--- src/rtl/dmem_arbiter_if.sv ---
// Bus bundle between the two data-memory requesters, the arbiter and the data memory.
// slave = arbiter side; master = requester/memory side.
interface dmem_arbiter_if;
    logic        cpu_req;
    logic        cpu_we;
    logic [31:0] cpu_adr;
    logic [31:0] cpu_wdata;
    logic [31:0] cpu_rdata;
    logic        cpu_done;
    logic        cpu_stall;

    logic        ext_req;
    logic        ext_we;
    logic [31:0] ext_adr;
    logic [31:0] ext_wdata;
    logic [31:0] ext_rdata;
    logic        ext_done;

    logic [31:0] mem_adr;
    logic [31:0] mem_wdata;
    logic        mem_mwr;
    logic        mem_moe;
    logic [31:0] mem_rd;

    modport slave (
        input  cpu_req, cpu_we, cpu_adr, cpu_wdata,
        output cpu_rdata, cpu_done, cpu_stall,
        input  ext_req, ext_we, ext_adr, ext_wdata,
        output ext_rdata, ext_done,
        output mem_adr, mem_wdata, mem_mwr, mem_moe,
        input  mem_rd
    );

    modport master (
        output cpu_req, cpu_we, cpu_adr, cpu_wdata,
        input  cpu_rdata, cpu_done, cpu_stall,
        output ext_req, ext_we, ext_adr, ext_wdata,
        input  ext_rdata, ext_done,
        input  mem_adr, mem_wdata, mem_mwr, mem_moe,
        output mem_rd
    );
endinterface

--- src/rtl/dmem_arbiter.sv ---
// Two-requester arbiter for the single-port data memory: alternating-priority grant,
// fixed MEM_LAT access sequencing, registered memory controls and per-requester read data.
module dmem_arbiter #(
    parameter int MEM_LAT = 2
) (
    input  logic          clk,
    input  logic          rst,
    dmem_arbiter_if.slave bus
);

    typedef enum logic [1:0] {
        IDLE = 2'd0,
        BUSY = 2'd1,
        DONE = 2'd2
    } state_t;

    typedef enum logic {
        OWN_CPU = 1'b0,
        OWN_EXT = 1'b1
    } owner_t;

    localparam logic [3:0] CNT_INIT = 4'(MEM_LAT - 1);

    state_t      state_r,      state_s;
    owner_t      owner_r,      owner_s;
    owner_t      last_owner_r, last_owner_s;
    logic [3:0]  cnt_r,        cnt_s;
    logic        we_r,         we_s;
    logic [31:0] adr_r,        adr_s;
    logic [31:0] wdata_r,      wdata_s;
    logic        mwr_r,        mwr_s;
    logic        moe_r,        moe_s;
    logic        cpu_done_r,   cpu_done_s;
    logic        ext_done_r,   ext_done_s;
    logic [31:0] cpu_rdata_r,  cpu_rdata_s;
    logic [31:0] ext_rdata_r,  ext_rdata_s;
    logic        grant_cpu_s;

    // next-state and next-output logic; memory controls are prepared one cycle ahead
    always_comb begin
        state_s      = state_r;
        owner_s      = owner_r;
        last_owner_s = last_owner_r;
        cnt_s        = cnt_r;
        we_s         = we_r;
        adr_s        = adr_r;
        wdata_s      = wdata_r;
        mwr_s        = mwr_r;
        moe_s        = moe_r;
        cpu_done_s   = 1'b0;
        ext_done_s   = 1'b0;
        cpu_rdata_s  = cpu_rdata_r;
        ext_rdata_s  = ext_rdata_r;
        // on a tie the requester that did not own the last access wins
        grant_cpu_s  = bus.cpu_req & (~bus.ext_req | (last_owner_r == OWN_EXT));

        case (state_r)
            IDLE: begin
                if (grant_cpu_s) begin
                    owner_s      = OWN_CPU;
                    last_owner_s = OWN_CPU;
                    we_s         = bus.cpu_we;
                    adr_s        = bus.cpu_adr;
                    wdata_s      = bus.cpu_wdata;
                    mwr_s        = bus.cpu_we;
                    moe_s        = ~bus.cpu_we;
                    cnt_s        = CNT_INIT;
                    state_s      = BUSY;
                end else if (bus.ext_req) begin
                    owner_s      = OWN_EXT;
                    last_owner_s = OWN_EXT;
                    we_s         = bus.ext_we;
                    adr_s        = bus.ext_adr;
                    wdata_s      = bus.ext_wdata;
                    mwr_s        = bus.ext_we;
                    moe_s        = ~bus.ext_we;
                    cnt_s        = CNT_INIT;
                    state_s      = BUSY;
                end else begin
                    state_s      = IDLE;
                end
            end
            BUSY: begin
                if (cnt_r == 4'd0) begin
                    mwr_s   = 1'b0;
                    moe_s   = 1'b0;
                    state_s = DONE;
                    if (owner_r == OWN_CPU) begin
                        cpu_done_s = 1'b1;
                        if (!we_r) begin
                            cpu_rdata_s = bus.mem_rd;
                        end else begin
                            cpu_rdata_s = cpu_rdata_r;
                        end
                    end else begin
                        ext_done_s = 1'b1;
                        if (!we_r) begin
                            ext_rdata_s = bus.mem_rd;
                        end else begin
                            ext_rdata_s = ext_rdata_r;
                        end
                    end
                end else begin
                    cnt_s = cnt_r - 4'd1;
                end
            end
            DONE: begin
                state_s = IDLE;
            end
            default: begin
                mwr_s   = 1'b0;
                moe_s   = 1'b0;
                state_s = IDLE;
            end
        endcase
    end

    // state register and all registered outputs
    always_ff @(posedge clk) begin
        if (rst) begin
            state_r      <= IDLE;
            owner_r      <= OWN_CPU;
            last_owner_r <= OWN_EXT;
            cnt_r        <= 4'd0;
            we_r         <= 1'b0;
            adr_r        <= 32'h0000_0000;
            wdata_r      <= 32'h0000_0000;
            mwr_r        <= 1'b0;
            moe_r        <= 1'b0;
            cpu_done_r   <= 1'b0;
            ext_done_r   <= 1'b0;
            cpu_rdata_r  <= 32'h0000_0000;
            ext_rdata_r  <= 32'h0000_0000;
        end else begin
            state_r      <= state_s;
            owner_r      <= owner_s;
            last_owner_r <= last_owner_s;
            cnt_r        <= cnt_s;
            we_r         <= we_s;
            adr_r        <= adr_s;
            wdata_r      <= wdata_s;
            mwr_r        <= mwr_s;
            moe_r        <= moe_s;
            cpu_done_r   <= cpu_done_s;
            ext_done_r   <= ext_done_s;
            cpu_rdata_r  <= cpu_rdata_s;
            ext_rdata_r  <= ext_rdata_s;
        end
    end

    assign bus.mem_adr   = adr_r;
    assign bus.mem_wdata = wdata_r;
    assign bus.mem_mwr   = mwr_r;
    assign bus.mem_moe   = moe_r;
    assign bus.cpu_done  = cpu_done_r;
    assign bus.ext_done  = ext_done_r;
    assign bus.cpu_rdata = cpu_rdata_r;
    assign bus.ext_rdata = ext_rdata_r;
    // the processor pc freezes from the request until the completion pulse
    assign bus.cpu_stall = bus.cpu_req & ~cpu_done_r;

endmodule

--- src/flat_wrapper.sv ---
// flat-port wrapper written by rule: the top's interface ports become plain ports
module dmem_arbiter_flat 
#(
    parameter int MEM_LAT = 2
)
  (clk, rst, bus_cpu_req, bus_cpu_we, bus_cpu_adr, bus_cpu_wdata, bus_cpu_rdata, bus_cpu_done, bus_cpu_stall, bus_ext_req, bus_ext_we, bus_ext_adr, bus_ext_wdata, bus_ext_rdata, bus_ext_done, bus_mem_adr, bus_mem_wdata, bus_mem_mwr, bus_mem_moe, bus_mem_rd);
  dmem_arbiter_if bus_i ();
  input  logic clk;
  input  logic rst;
  input wire logic [$bits(bus_i.cpu_req)-1:0] bus_cpu_req;
  input wire logic [$bits(bus_i.cpu_we)-1:0] bus_cpu_we;
  input wire logic [$bits(bus_i.cpu_adr)-1:0] bus_cpu_adr;
  input wire logic [$bits(bus_i.cpu_wdata)-1:0] bus_cpu_wdata;
  output wire logic [$bits(bus_i.cpu_rdata)-1:0] bus_cpu_rdata;
  output wire logic [$bits(bus_i.cpu_done)-1:0] bus_cpu_done;
  output wire logic [$bits(bus_i.cpu_stall)-1:0] bus_cpu_stall;
  input wire logic [$bits(bus_i.ext_req)-1:0] bus_ext_req;
  input wire logic [$bits(bus_i.ext_we)-1:0] bus_ext_we;
  input wire logic [$bits(bus_i.ext_adr)-1:0] bus_ext_adr;
  input wire logic [$bits(bus_i.ext_wdata)-1:0] bus_ext_wdata;
  output wire logic [$bits(bus_i.ext_rdata)-1:0] bus_ext_rdata;
  output wire logic [$bits(bus_i.ext_done)-1:0] bus_ext_done;
  output wire logic [$bits(bus_i.mem_adr)-1:0] bus_mem_adr;
  output wire logic [$bits(bus_i.mem_wdata)-1:0] bus_mem_wdata;
  output wire logic [$bits(bus_i.mem_mwr)-1:0] bus_mem_mwr;
  output wire logic [$bits(bus_i.mem_moe)-1:0] bus_mem_moe;
  input wire logic [$bits(bus_i.mem_rd)-1:0] bus_mem_rd;
  assign bus_i.cpu_req = bus_cpu_req;
  assign bus_i.cpu_we = bus_cpu_we;
  assign bus_i.cpu_adr = bus_cpu_adr;
  assign bus_i.cpu_wdata = bus_cpu_wdata;
  assign bus_cpu_rdata = bus_i.cpu_rdata;
  assign bus_cpu_done = bus_i.cpu_done;
  assign bus_cpu_stall = bus_i.cpu_stall;
  assign bus_i.ext_req = bus_ext_req;
  assign bus_i.ext_we = bus_ext_we;
  assign bus_i.ext_adr = bus_ext_adr;
  assign bus_i.ext_wdata = bus_ext_wdata;
  assign bus_ext_rdata = bus_i.ext_rdata;
  assign bus_ext_done = bus_i.ext_done;
  assign bus_mem_adr = bus_i.mem_adr;
  assign bus_mem_wdata = bus_i.mem_wdata;
  assign bus_mem_mwr = bus_i.mem_mwr;
  assign bus_mem_moe = bus_i.mem_moe;
  assign bus_i.mem_rd = bus_mem_rd;
  dmem_arbiter #(.MEM_LAT(MEM_LAT)) u_core (.clk(clk), .rst(rst), .bus(bus_i));
endmodule
--- config.mk ---
export PLATFORM = ihp-sg13g2
export DESIGN_NAME = dmem_arbiter_flat
export DESIGN_NICKNAME = d
export VERILOG_FILES = /design/src/rtl/dmem_arbiter_if.sv /design/src/rtl/dmem_arbiter.sv /design/src/flat_wrapper.sv
export SDC_FILE = /design/constraint.sdc
export NUM_CORES = 1
export LEC_CHECK = 0
export ABC_CLOCK_PERIOD_IN_PS = 2750
export BUFFER_PORTS_ARGS = -buffer_cell sg13g2_buf_4
export CORE_MARGIN = 25
export CORE_UTILIZATION = 54
export CTS_CLUSTER_SIZE = 7
export DETAILED_ROUTE_END_ITERATION = 12
export MAX_ROUTING_LAYER = Metal4
export PLACE_DENSITY = 0.88
export SYNTH_ARGS = -nofsm -noshare
export SYNTH_HDL_FRONTEND = slang
export SYNTH_SLANG_ARGS = --single-unit
--- constraint.sdc ---
create_clock -name clk -period 2.75 [get_ports clk]
set_input_delay 0.275 -clock clk [delete_from_list [all_inputs] [get_ports clk]]
set_output_delay 0.275 -clock clk [all_outputs]
set_load 0.1 [all_outputs]
==> results of run 1 <==
critical path: stages, from the launching register on:
cell and delay (ns):
dfrbpq_1 0.21, or4_1 0.27, nor4_2 0.23, buf_1 0.27
buf_1 0.28, nand2_2 0.12, a21oi_2 0.10
per-stage QoR:
step | instance area, µm² | hold WS [ns]
after CTS | 19400 | 0.0495
after detailed placement | 17800 | 0.294
final | 19400 | 0.0617
after floorplan | 13500 | 0.278
after global placement | 17800 | 0.287
after global routing | 19400 | 0.0354
flip-flops by register name, indices dropped and copies added (netlist names), 2 cells and up:
name / count
u_core.bus.mem_wdata: 32
u_core.cnt_r: 4
u_core.state_r: 2
u_core.bus.cpu_rdata: 32
u_core.bus.mem_adr: 32
u_core.bus.ext_rdata: 32
cells by family after synthesis:
family / after synthesis / share of synthesized area
AO/OA/AOI/OAI: 271 / 0.223
AND/OR/NAND/NOR: 231 / 0.167
flip-flops: 141 / 0.552
buffers and inverters: 74 / 0.0584
other: 1 / 0.000580
final cells by class:
class / count / share of cell area
clock inverters: 13 / 0.00366
flip-flops and latches: 141 / 0.357
tie cells: 141 / 0.0529
multi-input cells: 502 / 0.252
clock buffers: 49 / 0.0777
inverters: 4 / 0.00112
repair buffers: 385 / 0.256
path summary, 6_finish.rpt:
path                      startpoint                        to  slack [ns]  cells past startpoint
max                  u_core.cnt_r[0]  u_core.bus.cpu_rdata[16]        1.13                      6
min                              rst         u_core.state_r[0]        0.06                      2
max reg2reg          u_core.cnt_r[0]  u_core.bus.cpu_rdata[16]        1.13                      6
min reg2reg  u_core.bus.cpu_rdata[4]   u_core.bus.cpu_rdata[4]        0.30                      2
power by group:
part,switching (mW),internal [mW],total [mW]
sequential,0.0813,3.02,3.10
clock,0.734,1.74,2.47
combinational,1.01,0.419,1.43
total,1.83,5.18,7.00
routing by layer:
layer,up-vias,global-route usage,share of wire
Metal1,3498,-,-
Metal2,3234,0.294,0.51
Metal3,203,0.195,0.46
Metal4,0,0.00591,0.034
Metal5,-,-,0
layout by cell type, fill, tap and decap left out:
| master | count |
|---|---|
| or2_1 | 2 |
| nor3_1 | 5 |
| nand3_1 | 65 |
| nand2b_2 | 1 |
| nor2_1 | 9 |
| buf_16 | 16 |
| tiehi | 141 |
| buf_4 | 298 |
| or4_2 | 1 |
| and2_1 | 1 |
| a21o_1 | 1 |
| nor4_2 | 2 |
| or3_1 | 1 |
| nor4_1 | 4 |
| buf_8 | 33 |
| a21oi_1 | 136 |
| inv_1 | 17 |
| nand2b_1 | 1 |
| buf_1 | 87 |
| dfrbpq_1 | 141 |
| nand4_1 | 1 |
| nor2b_1 | 4 |
| and3_1 | 2 |
| or4_1 | 1 |
| o21ai_1 | 74 |
| nand2_1 | 81 |
| a21oi_2 | 60 |
| nand2_2 | 50 |
==> metrics.md, run 1 <==
| Metric | Value |
|---|---|
| Die width | 202 µm |
| Final core occ | 0.866 |
| Crit Path Category | register to register |
| Area occupied by multi-input gates | 0.00488 mm² |
| Tcrit/Tclk final | 0.588 |
| Worst-Skew Late Latency | 0.37 ns |
| WP data required | 2.98 ns |
| Starting Density | 0.560 |
| # setup viols final | 0 |
| DP Cell Count | 1173 |
| Metal2 wire length | 19300 µm |
| Yosys top cell area share | 0.552 |
| CTS Hold Bufs | 0 |
| Clk sinks | 141 |
| Register area share after synthesis | 0.552 |
| Max Buffers Root-to-Sink | 3 |
| Final ANT Viol Nets | 0 |
| Dominant cells by area after synthesis | dfrbpq_1, a21oi_1, a21oi_2, o21ai_1, nand3_1 |
| Cell count after synthesis | 718 |
| Final GP Congestion | 0.797 |
| Register Area | 0.00691 mm² |
| # DRC | 0 |
| Cell with the most instances after synthesis | dfrbpq_1 |
| Max Cap Viol | 0 |
| CTS tree | built |
| Max Fclk | 0.618 GHz |
| GR Overflow Total | 0 |
| DRT iter0 DRCs | 587 |
| Synth Flop Type | dfrbpq_1 |
| CP arrival | 1.85 ns |
| Vias in the first global route | 7293 |
| Yosys top cell by area | dfrbpq_1 |
| Final hold violations | 0 |
| Synth Register Bits | 141 |
| Clock root cell | buf_8 |
| Routed wl Metal4 | 1280 µm |
| Post_cts resized | 0 |
| Post-layout min period | 1.62 ns |
| Pleak | 375 nW |
| Syn_area_per_cell | 17.4 µm² |
| Actual slew at the worst max-slew pin | 0.507 ns |
| DPL Wire Length | 30400 µm |
| Min-delay worst type | input pin to register |
| Via/cell ratio | 5.62 |
| Clock-pin transition on the worst setup and hold timing paths | 0.03 ns |
| Detail Route Metal3 WL | 17400 µm |
| N_diodes | 0 |
| Unrepaired setup endpoints after global routing | false |
| Final Max Slew Viols | 0 |
| Placement Rows | 39 |
| Critical path peak fanout | 8 |
| CP endpoint kind | register |
| Total power | 7.00 mW |
| Via count | 6935 |
| Nets | 1390 |
| All-Layer GR Usage | 0.168 |
| Setup crit start kind | register |
| Io pins | 299 |
| Slew headroom | 0.798 |
| Tapcell Cnt | 0 |
| Fill count | 784 |
| Chip height | 202 µm |
| Largest net degree at the start of global routing | 17 |
| Area Growth Syn to Fin | 54.6% |
| Max-fanout violation count | 1 |
| Core area | 0.0224 mm² |
| Share of cells above drive strength 1 | 0.373 |
| Status | finished, violations left |
| Wirelength per Cell | 30.7 µm |
| Syn. warnings | 1 |
| Synth unique cells | 29 |
| Clock Skews | 0.0189 ns |
| Post-synth top cells | dfrbpq_1, a21oi_1, nand2_1, o21ai_1, nand3_1 |
| Setup_tns | 0 ns |
| Setup ws final | 1.13 ns |
| Power per cell area | 362 mW/mm² |
| I/O Buffers | 298 |
| Failing checks | fanout limit |
| Global-route wire length before repair | 56300 µm |
| Non-Filler Instances | 1235 |
| Post-Route WL | 37900 µm |
| First-pass DRT Iterations | 4 |
| Full die area | 0.0409 mm² |
| Cell area after synthesis | 0.0125 mm² |
| Post-Place Setup Slack | 1.14 ns |
| Deepest level of the CTS H-tree | 5 |
| Initial antenna violation count | 0 |
| Post CTS Setup Buffer Count | 0 |
| CTS buffer count | 49 |
| Peak supply drop | 0.0102 V |
Note: power is estimated with default switching activity, not from simulation.
==> inputs of run 2 (changes only) <==
--- a/config.mk
+++ b/config.mk
@@ -5,14 +5,15 @@
 export SDC_FILE = /design/constraint.sdc
 export NUM_CORES = 1
 export LEC_CHECK = 0
-export ABC_CLOCK_PERIOD_IN_PS = 2750
+export ABC_AREA = 1
+export ABC_CLOCK_PERIOD_IN_PS = 1400
 export BUFFER_PORTS_ARGS = -buffer_cell sg13g2_buf_4
 export CORE_MARGIN = 25
-export CORE_UTILIZATION = 54
+export CORE_UTILIZATION = 46
 export CTS_CLUSTER_SIZE = 7
 export DETAILED_ROUTE_END_ITERATION = 12
 export MAX_ROUTING_LAYER = Metal4
-export PLACE_DENSITY = 0.88
+export PLACE_DENSITY = 0.78
 export SYNTH_ARGS = -nofsm -noshare
 export SYNTH_HDL_FRONTEND = slang
 export SYNTH_SLANG_ARGS = --single-unit
==> constraint.sdc (replaced) <==
create_clock -name clk -period 1.4 [get_ports clk]
set_input_delay 0.14 -clock clk [delete_from_list [all_inputs] [get_ports clk]]
set_output_delay 0.14 -clock clk [all_outputs]
set_load 0.1 [all_outputs]
==> metrics.md, run 2 <==
| Metric | Value |
|---|---|
| Status | finished, violations left |
| Failing checks | fanout limit |
| RR Startpoint | u_core.cnt_r[0] |
| Clock-pin transition on the worst setup and hold timing paths | 0.03 ns (about the same) |
| Max Fclk | 0.766 GHz (+24%) |
| Post-synth top cells | nand2_1, dfrbpq_1, a21oi_1, o21ai_1, nand3_1 |
| Worst-Skew Late Latency | 0.37 ns (about the same) |
| Global-route wire length before repair | 67400 µm (+20%) |
| Final Max Slew Viols | 0 (unchanged) |
| WP data required | 1.65 ns (-1.33 ns) |
| Placement Rows | 44 (+13%) |
| CTS tree | built |
| Max-fanout violation count | 1 (unchanged) |
| Chip height | 220 µm (+8.6%) |
| Wirelength per Cell | 31.7 µm (+3.1%) |
| Non-Filler Instances | 1470 (+19%) |
| Min-Delay Startpoint | bus_ext_wdata[10] |
| Register area share after synthesis | 0.522 (-0.0297) |
| Routed wl Metal4 | 3640 µm (+190%) |
| Core area | 0.0281 mm² (+26%) |
| Max Buffers Root-to-Sink | 3 (unchanged) |
| All-Layer GR Usage | 0.176 (+0.00876) |
| Dominant cells by area after synthesis | dfrbpq_1, a21oi_1, nand2_1, nand2b_2, nor2b_2 |
| Register Area | 0.00691 mm² (unchanged) |
| Initial antenna violation count | 0 (unchanged) |
| Max Cap Viol | 0 (unchanged) |
| # DRC | 0 (unchanged) |
| Slew headroom | 0.904 (+0.106) |
| Syn. warnings | 1 (unchanged) |
| # setup viols final | 0 (unchanged) |
| GR Overflow Total | 0 (unchanged) |
| Io pins | 299 (unchanged) |
| Post-Route WL | 46500 µm (+23%) |
| Fill count | 1020 (+30%) |
| DPL Wire Length | 30600 µm (+0.51%) |
| CTS buffer count | 49 (unchanged) |
| Area occupied by multi-input gates | 0.00538 mm² (+10%) |
| DRT iter0 DRCs | 777 (+32%) |
| Full die area | 0.0482 mm² (+18%) |
| Tcrit/Tclk final | 0.932 (+0.344) |
| Cell with the most instances after synthesis | nand2_1 |
| Critical path peak fanout | 8 (unchanged) |
| First-pass DRT Iterations | 5 (+1) |
| Largest net degree at the start of global routing | 17 (unchanged) |
| Power per cell area | 687 mW/mm² (+90%) |
| Clock Skews | 0.00869 ns (-0.0102 ns) |
| Vias in the first global route | 8515 (+17%) |
| Yosys top cell by area | dfrbpq_1 |
| Peak supply drop | 0.0129 V (+26%) |
| Die width | 220 µm (+8.6%) |
| I/O Buffers | 298 (unchanged) |
| Metal2 wire length | 23000 µm (+19%) |
| Cell area after synthesis | 0.0132 mm² (+5.7%) |
| Cell count after synthesis | 812 (+13%) |
| Tapcell Cnt | 0 (unchanged) |
| Final GP Congestion | 0.779 (-2.3%) |
| N_diodes | 0 (unchanged) |
| Syn_area_per_cell | 16.3 µm² (-6.5%) |
| Synth Flop Type | dfrbpq_1 |
| Most frequent cells in the layout | buf_4, nand2_1, dfrbpq_1, tiehi, a21oi_1 |
| Nets | 1625 (+17%) |
| Deepest level of the CTS H-tree | 5 (unchanged) |
| Setup crit start kind | register |
| Clock root cell | buf_8 |
| Via/cell ratio | 5.62 (about the same) |
| DP Cell Count | 1286 (+9.6%) |
| Actual slew at the worst max-slew pin | 0.241 ns (-0.266 ns) |
| Crit Path Category | register to register |
| Synth unique cells | 21 (-28%) |
| Setup_tns | 0 ns (unchanged) |
| Min-delay worst type | input pin to register |
| Starting Density | 0.471 (-0.0890) |
| Yosys top cell area share | 0.522 (-0.0297) |
| Commonest non-fill, non-tap cell in the layout | buf_4 |
| Pleak | 616 nW (+64%) |
| Synth Register Bits | 141 (unchanged) |
| Via count | 8255 (+19%) |
| Post-layout min period | 1.30 ns (-0.312 ns) |
| CP arrival | 1.56 ns (-0.29 ns) |
| Final hold violations | 0 (unchanged) |
| CP endpoint kind | register |
| Unrepaired setup endpoints after global routing | false |
| Final ANT Viol Nets | 0 (unchanged) |
| Clk sinks | 141 (unchanged) |
| Top sig layer | Metal4 |
| Area Growth Syn to Fin | 68.3% |
| Crit path launch | u_core.cnt_r[0] |
| Detail Route Metal3 WL | 20000 µm (+15%) |
| Share of cells above drive strength 1 | 0.337 (-0.0359) |
run 2: report_power, final:
group | switching [mW] | total (mW) | internal, mW
registers | 0.202 | 6.26 | 6.06
logic | 2.62 | 4.05 | 1.44
clock network | 1.58 | 5.00 | 3.41
run 2: repair_timing:
action | 4_1_cts | 5_1_grt
hold buffers | 119 | 1
setup endpoints to repair | 0 | 25
resized for setup | 0 | 2
hold endpoints to repair | 65 | 1
setup buffers | 0 | 2
run 2: cell families (layout without fill, tap and decap cells):
group / count (synthesis) / count (layout) / share of synthesized area
flops: 141 / 141 / 0.522
buf+inv: 110 / 628 / 0.0716
simple gates: 353 / 353 / 0.264
compound gates: 207 / 207 / 0.142
other cells: 1 / 141 / 0.000548
run 2: stage by stage:
stage	power (mW)	instance area, µm²	worst slack [ns]	hold WS [ns]	utilization
floorplan	8.83	14300	0.156	0.246	-
global placement	9.92	18700	0.153	0.267	0.666
detailed placement	9.97	18700	0.107	0.280	0.666
CTS	15.1	22200	0.0789	0.000705	0.791
global route	15.7	22300	0.0108	0.00294	0.793
finish	15.3	22300	0.0950	0.0110	0.793
run 2: layout make-up:
| class | instances | area share |
|---|---|---|
| tie cells | 141 | 0.0459 |
| flip-flops and latches | 141 | 0.310 |
| clock buffers | 49 | 0.0675 |
| clock inverters | 13 | 0.00318 |
| inverters | 46 | 0.0115 |
| repair buffers | 520 | 0.321 |
| multi-input cells | 560 | 0.241 |
run 2: layer usage:
layer | vias up | GRT usage
Metal1 | 3948 | -
Metal2 | 3877 | 0.316
Metal3 | 430 | 0.190
Metal4 | 0 | 0.0187
Metal5 | - | -
run 2: final timing paths:
kind / endpoint / slack, ns / cells past startpoint
worst min register to register: u_core.cnt_r[3] / 0.28 / 2
worst max-delay path: u_core.bus.ext_rdata[18] / 0.1 / 9
worst min-delay path: u_core.bus.mem_wdata[10] / 0.01 / 3
worst max register to register: u_core.bus.ext_rdata[18] / 0.1 / 9
run 2: worst max-delay path, stage by stage (launching register included):
cell and delay (ns):
dfrbpq_1 0.20, nor2_2 0.08, nand3_1 0.14, nor3_2 0.13
buf_2 0.11, buf_2 0.12, buf_1 0.18, nand3_1 0.13
nand2_1 0.07, nor2b_2 0.03
==> inputs of run 3 (changes only) <==
==> constraint.sdc (replaced) <==
create_clock -name clk -period 1.4 [get_ports clk]
set_input_delay 0.07 -clock clk [delete_from_list [all_inputs] [get_ports clk]]
set_output_delay 0.07 -clock clk [all_outputs]
set_load 0.1 [all_outputs]
==> metrics.md, run 3 (synthesis gave the netlist of run 2 again) <==
| Metric | Value |
|---|---|
| Status | finished, violations left |
| Failing checks | fanout limit |
| Die width | 220 µm (unchanged) |
| Via/cell ratio | 5.56 (-1.1%) |
| Tcrit/Tclk final | 0.969 (+0.0373) |
| Vias in the first global route | 8689 (+2.0%) |
| Final hold violations | 0 (unchanged) |
| N_diodes | 0 (unchanged) |
| Max Cap Viol | 0 (unchanged) |
| Max Buffers Root-to-Sink | 3 (unchanged) |
| Commonest non-fill, non-tap cell in the layout | buf_4 |
| Full die area | 0.0482 mm² (unchanged) |
| Io pins | 299 (unchanged) |
| Chip height | 220 µm (unchanged) |
| Share of cells above drive strength 1 | 0.333 (-0.00474) |
| CTS tree | built |
| Initial antenna violation count | 0 (unchanged) |
| CP endpoint kind | register |
| Tapcell Cnt | 0 (unchanged) |
| I/O Buffers | 298 (unchanged) |
| Max Fclk | 0.737 GHz (-3.8%) |
| CP peak stage delay | 0.20 ns (about the same) |
| Fill count | 1002 (-1.8%) |
| Final ANT Viol Nets | 0 (unchanged) |
| DRT iter0 DRCs | 894 (+15%) |
| Starting Density | 0.471 (unchanged) |
| # DRC | 0 (unchanged) |
| Clock Skews | 0.0121 ns (+0.00340 ns) |
| Final core occ | 0.815 (+0.0220) |
| Global-route wire length before repair | 69600 µm (+3.1%) |
| Core area | 0.0281 mm² (unchanged) |
| CP Cell Sequence | nor2_2 > nand3_1 > nor3_2 > buf_8 > buf_2 > buf_8 > buf_1 > nand3_1 > nand2_1 > nor2b_2 |
| Wirelength per Cell | 31.9 µm (+0.71%) |
| First-pass DRT Iterations | 5 (unchanged) |
| Largest net degree at the start of global routing | 17 (unchanged) |
| GR Overflow Total | 0 (unchanged) |
| Pleak | 589 nW (-4.4%) |
| WP data required | 1.65 ns (about the same) |
| Setup ws final | 0.0429 ns (-0.0522 ns) |
| Slew headroom | 0.904 (about the same) |
| Actual slew at the worst max-slew pin | 0.242 ns (+0.0000865 ns) |
| Post-Route WL | 48200 µm (+3.6%) |
| Power per cell area | 672 mW/mm² (-2.3%) |
| Nets | 1667 (+2.6%) |
| Deepest level of the CTS H-tree | 5 (unchanged) |
| Comb pwr share | 0.269 (+0.004) |
| Worst-Skew Late Latency | 0.37 ns (about the same) |
| Via count | 8401 (+1.8%) |
| Setup crit start kind | register |
| Clk sinks | 141 (unchanged) |
| All-Layer GR Usage | 0.182 (+0.00520) |
| NetSw | 4.40 mW (about the same) |
| Clock root cell | buf_8 |
| Max-fanout violation count | 1 (unchanged) |
| Dpl cell area | 0.0188 mm² (+0.17%) |
| Post-layout min period | 1.36 ns (+0.0522 ns) |
| DPL Wire Length | 30600 µm (about the same) |
| CTS buffer count | 49 (unchanged) |
| Min-delay worst type | input pin to register |
| Most frequent cells in the layout | buf_4, dlygate4sd3_1, nand2_1 |
| Crit Path Category | register to register |
| Critical path peak fanout | 8 (unchanged) |
| Placement Rows | 44 (unchanged) |
| # setup viols final | 0 (unchanged) |
| Design area | 0.0229 mm² (+2.8%) |
| Final GP Congestion | 0.762 (-2.3%) |
| CP arrival | 1.61 ns (+0.05 ns) |
| Peak supply drop | 0.0129 V (+0.68%) |
| Area Growth Syn to Fin | 73.0% |
| CP max stage cell | dfrbpq_1 |
| Clock power frac | 0.323 (-0.003) |
| Switching Share | 0.286 (-0.00115) |
| Total power | 15.4 mW (+0.46%) |
| Final Max Slew Viols | 0 (unchanged) |
| Seq pwr share | 0.408 (about the same) |
| Clock-pin transition on the worst setup and hold timing paths | 0.03 ns (about the same) |
| Power Internal | 11.0 mW (+0.62%) |
| Post-Place Setup Slack | 0.00123 ns (-0.106 ns) |
==> run 3: cell count changes in the layout (fill, tap and decap cells not counted) <==
| cell | delta |
|---|---|
| buf_8 | -1 |
| nand2_1 | +1 |
| buf_1 | -1 |
| dlygate4sd3_1 | +35 |
| buf_2 | +9 |
| nand2_2 | -1 |
==> run 3: layout make-up <==
| type | instances | area [µm²] | area share |
|---|---|---|---|
| inverters | 46 | 256 | 0.0112 |
| tie cells | 141 | 1020 | 0.0447 |
| flip-flops and latches | 141 | 6910 | 0.302 |
| multi-input cells | 560 | 5370 | 0.235 |
| clock inverters | 13 | 70.8 | 0.00309 |
| repair buffers | 562 | 7760 | 0.339 |
| clock buffers | 49 | 1500 | 0.0657 |
==> run 3: power groups by stage <==
| stage | sequential [mW] | clock [mW] | combinational (mW) |
|---|---|---|---|
| 6_report | 6.27 | 4.97 | 4.14 |
| 5_1_grt | 6.30 | 5.19 | 4.32 |
| 4_1_cts | 6.25 | 4.95 | 4.00 |
| 3_5_place_dp | 6.28 | 0 | 3.69 |
| 3_3_place_gp | 6.28 | 0 | 3.66 |
| 2_1_floorplan | 7.69 | 0 | 1.14 |
==> run 3: routing by layer <==
layer / GRT usage / vias to the layer above / wire (µm)
Metal1: - / 4023 / -
Metal2: 0.325 / 3926 / 23700
Metal3: 0.196 / 452 / 20600
Metal4: 0.0201 / 0 / 3870
Metal5: - / - / 0
==> run 3: repair_timing <==
action                                 4_1_cts  5_1_grt
endpoints found under the hold margin      110        0
resized for setup                            0        4
setup endpoints to repair                    0       41
setup buffers                                0        2
hold buffers                               155        0
==> run 3: per-stage QoR <==
stage | setup TNS [ns] | hold WS (ns) | std cells
3_3_place_gp | 0 | 0.243 | 1291
5_1_grt | -0.0234 | 0.0170 | 1512
4_1_cts | 0 | 0.000359 | 1510
3_5_place_dp | 0 | 0.244 | 1293
2_1_floorplan | 0 | 0.176 | 952
6_report | 0 | 0.0262 | 1512
==> run 3: critical path: cells and delay by family, from the launching register on <==
family	cells	cell delay, ns
buffers and inverters	4	0.46
flip-flops	1	0.20
AND/OR/NAND/NOR	6	0.60
==> run 3: path summary, 6_finish.rpt <==
check,start,to,slack (ns),depth (start not counted)
max,u_core.cnt_r[0],u_core.bus.cpu_rdata[1],0.04,10
min,bus_mem_rd[16],u_core.bus.cpu_rdata[16],0.03,5
max reg2reg,u_core.cnt_r[0],u_core.bus.cpu_rdata[1],0.04,10
min reg2reg,u_core.cnt_r[3],u_core.cnt_r[3],0.28,2
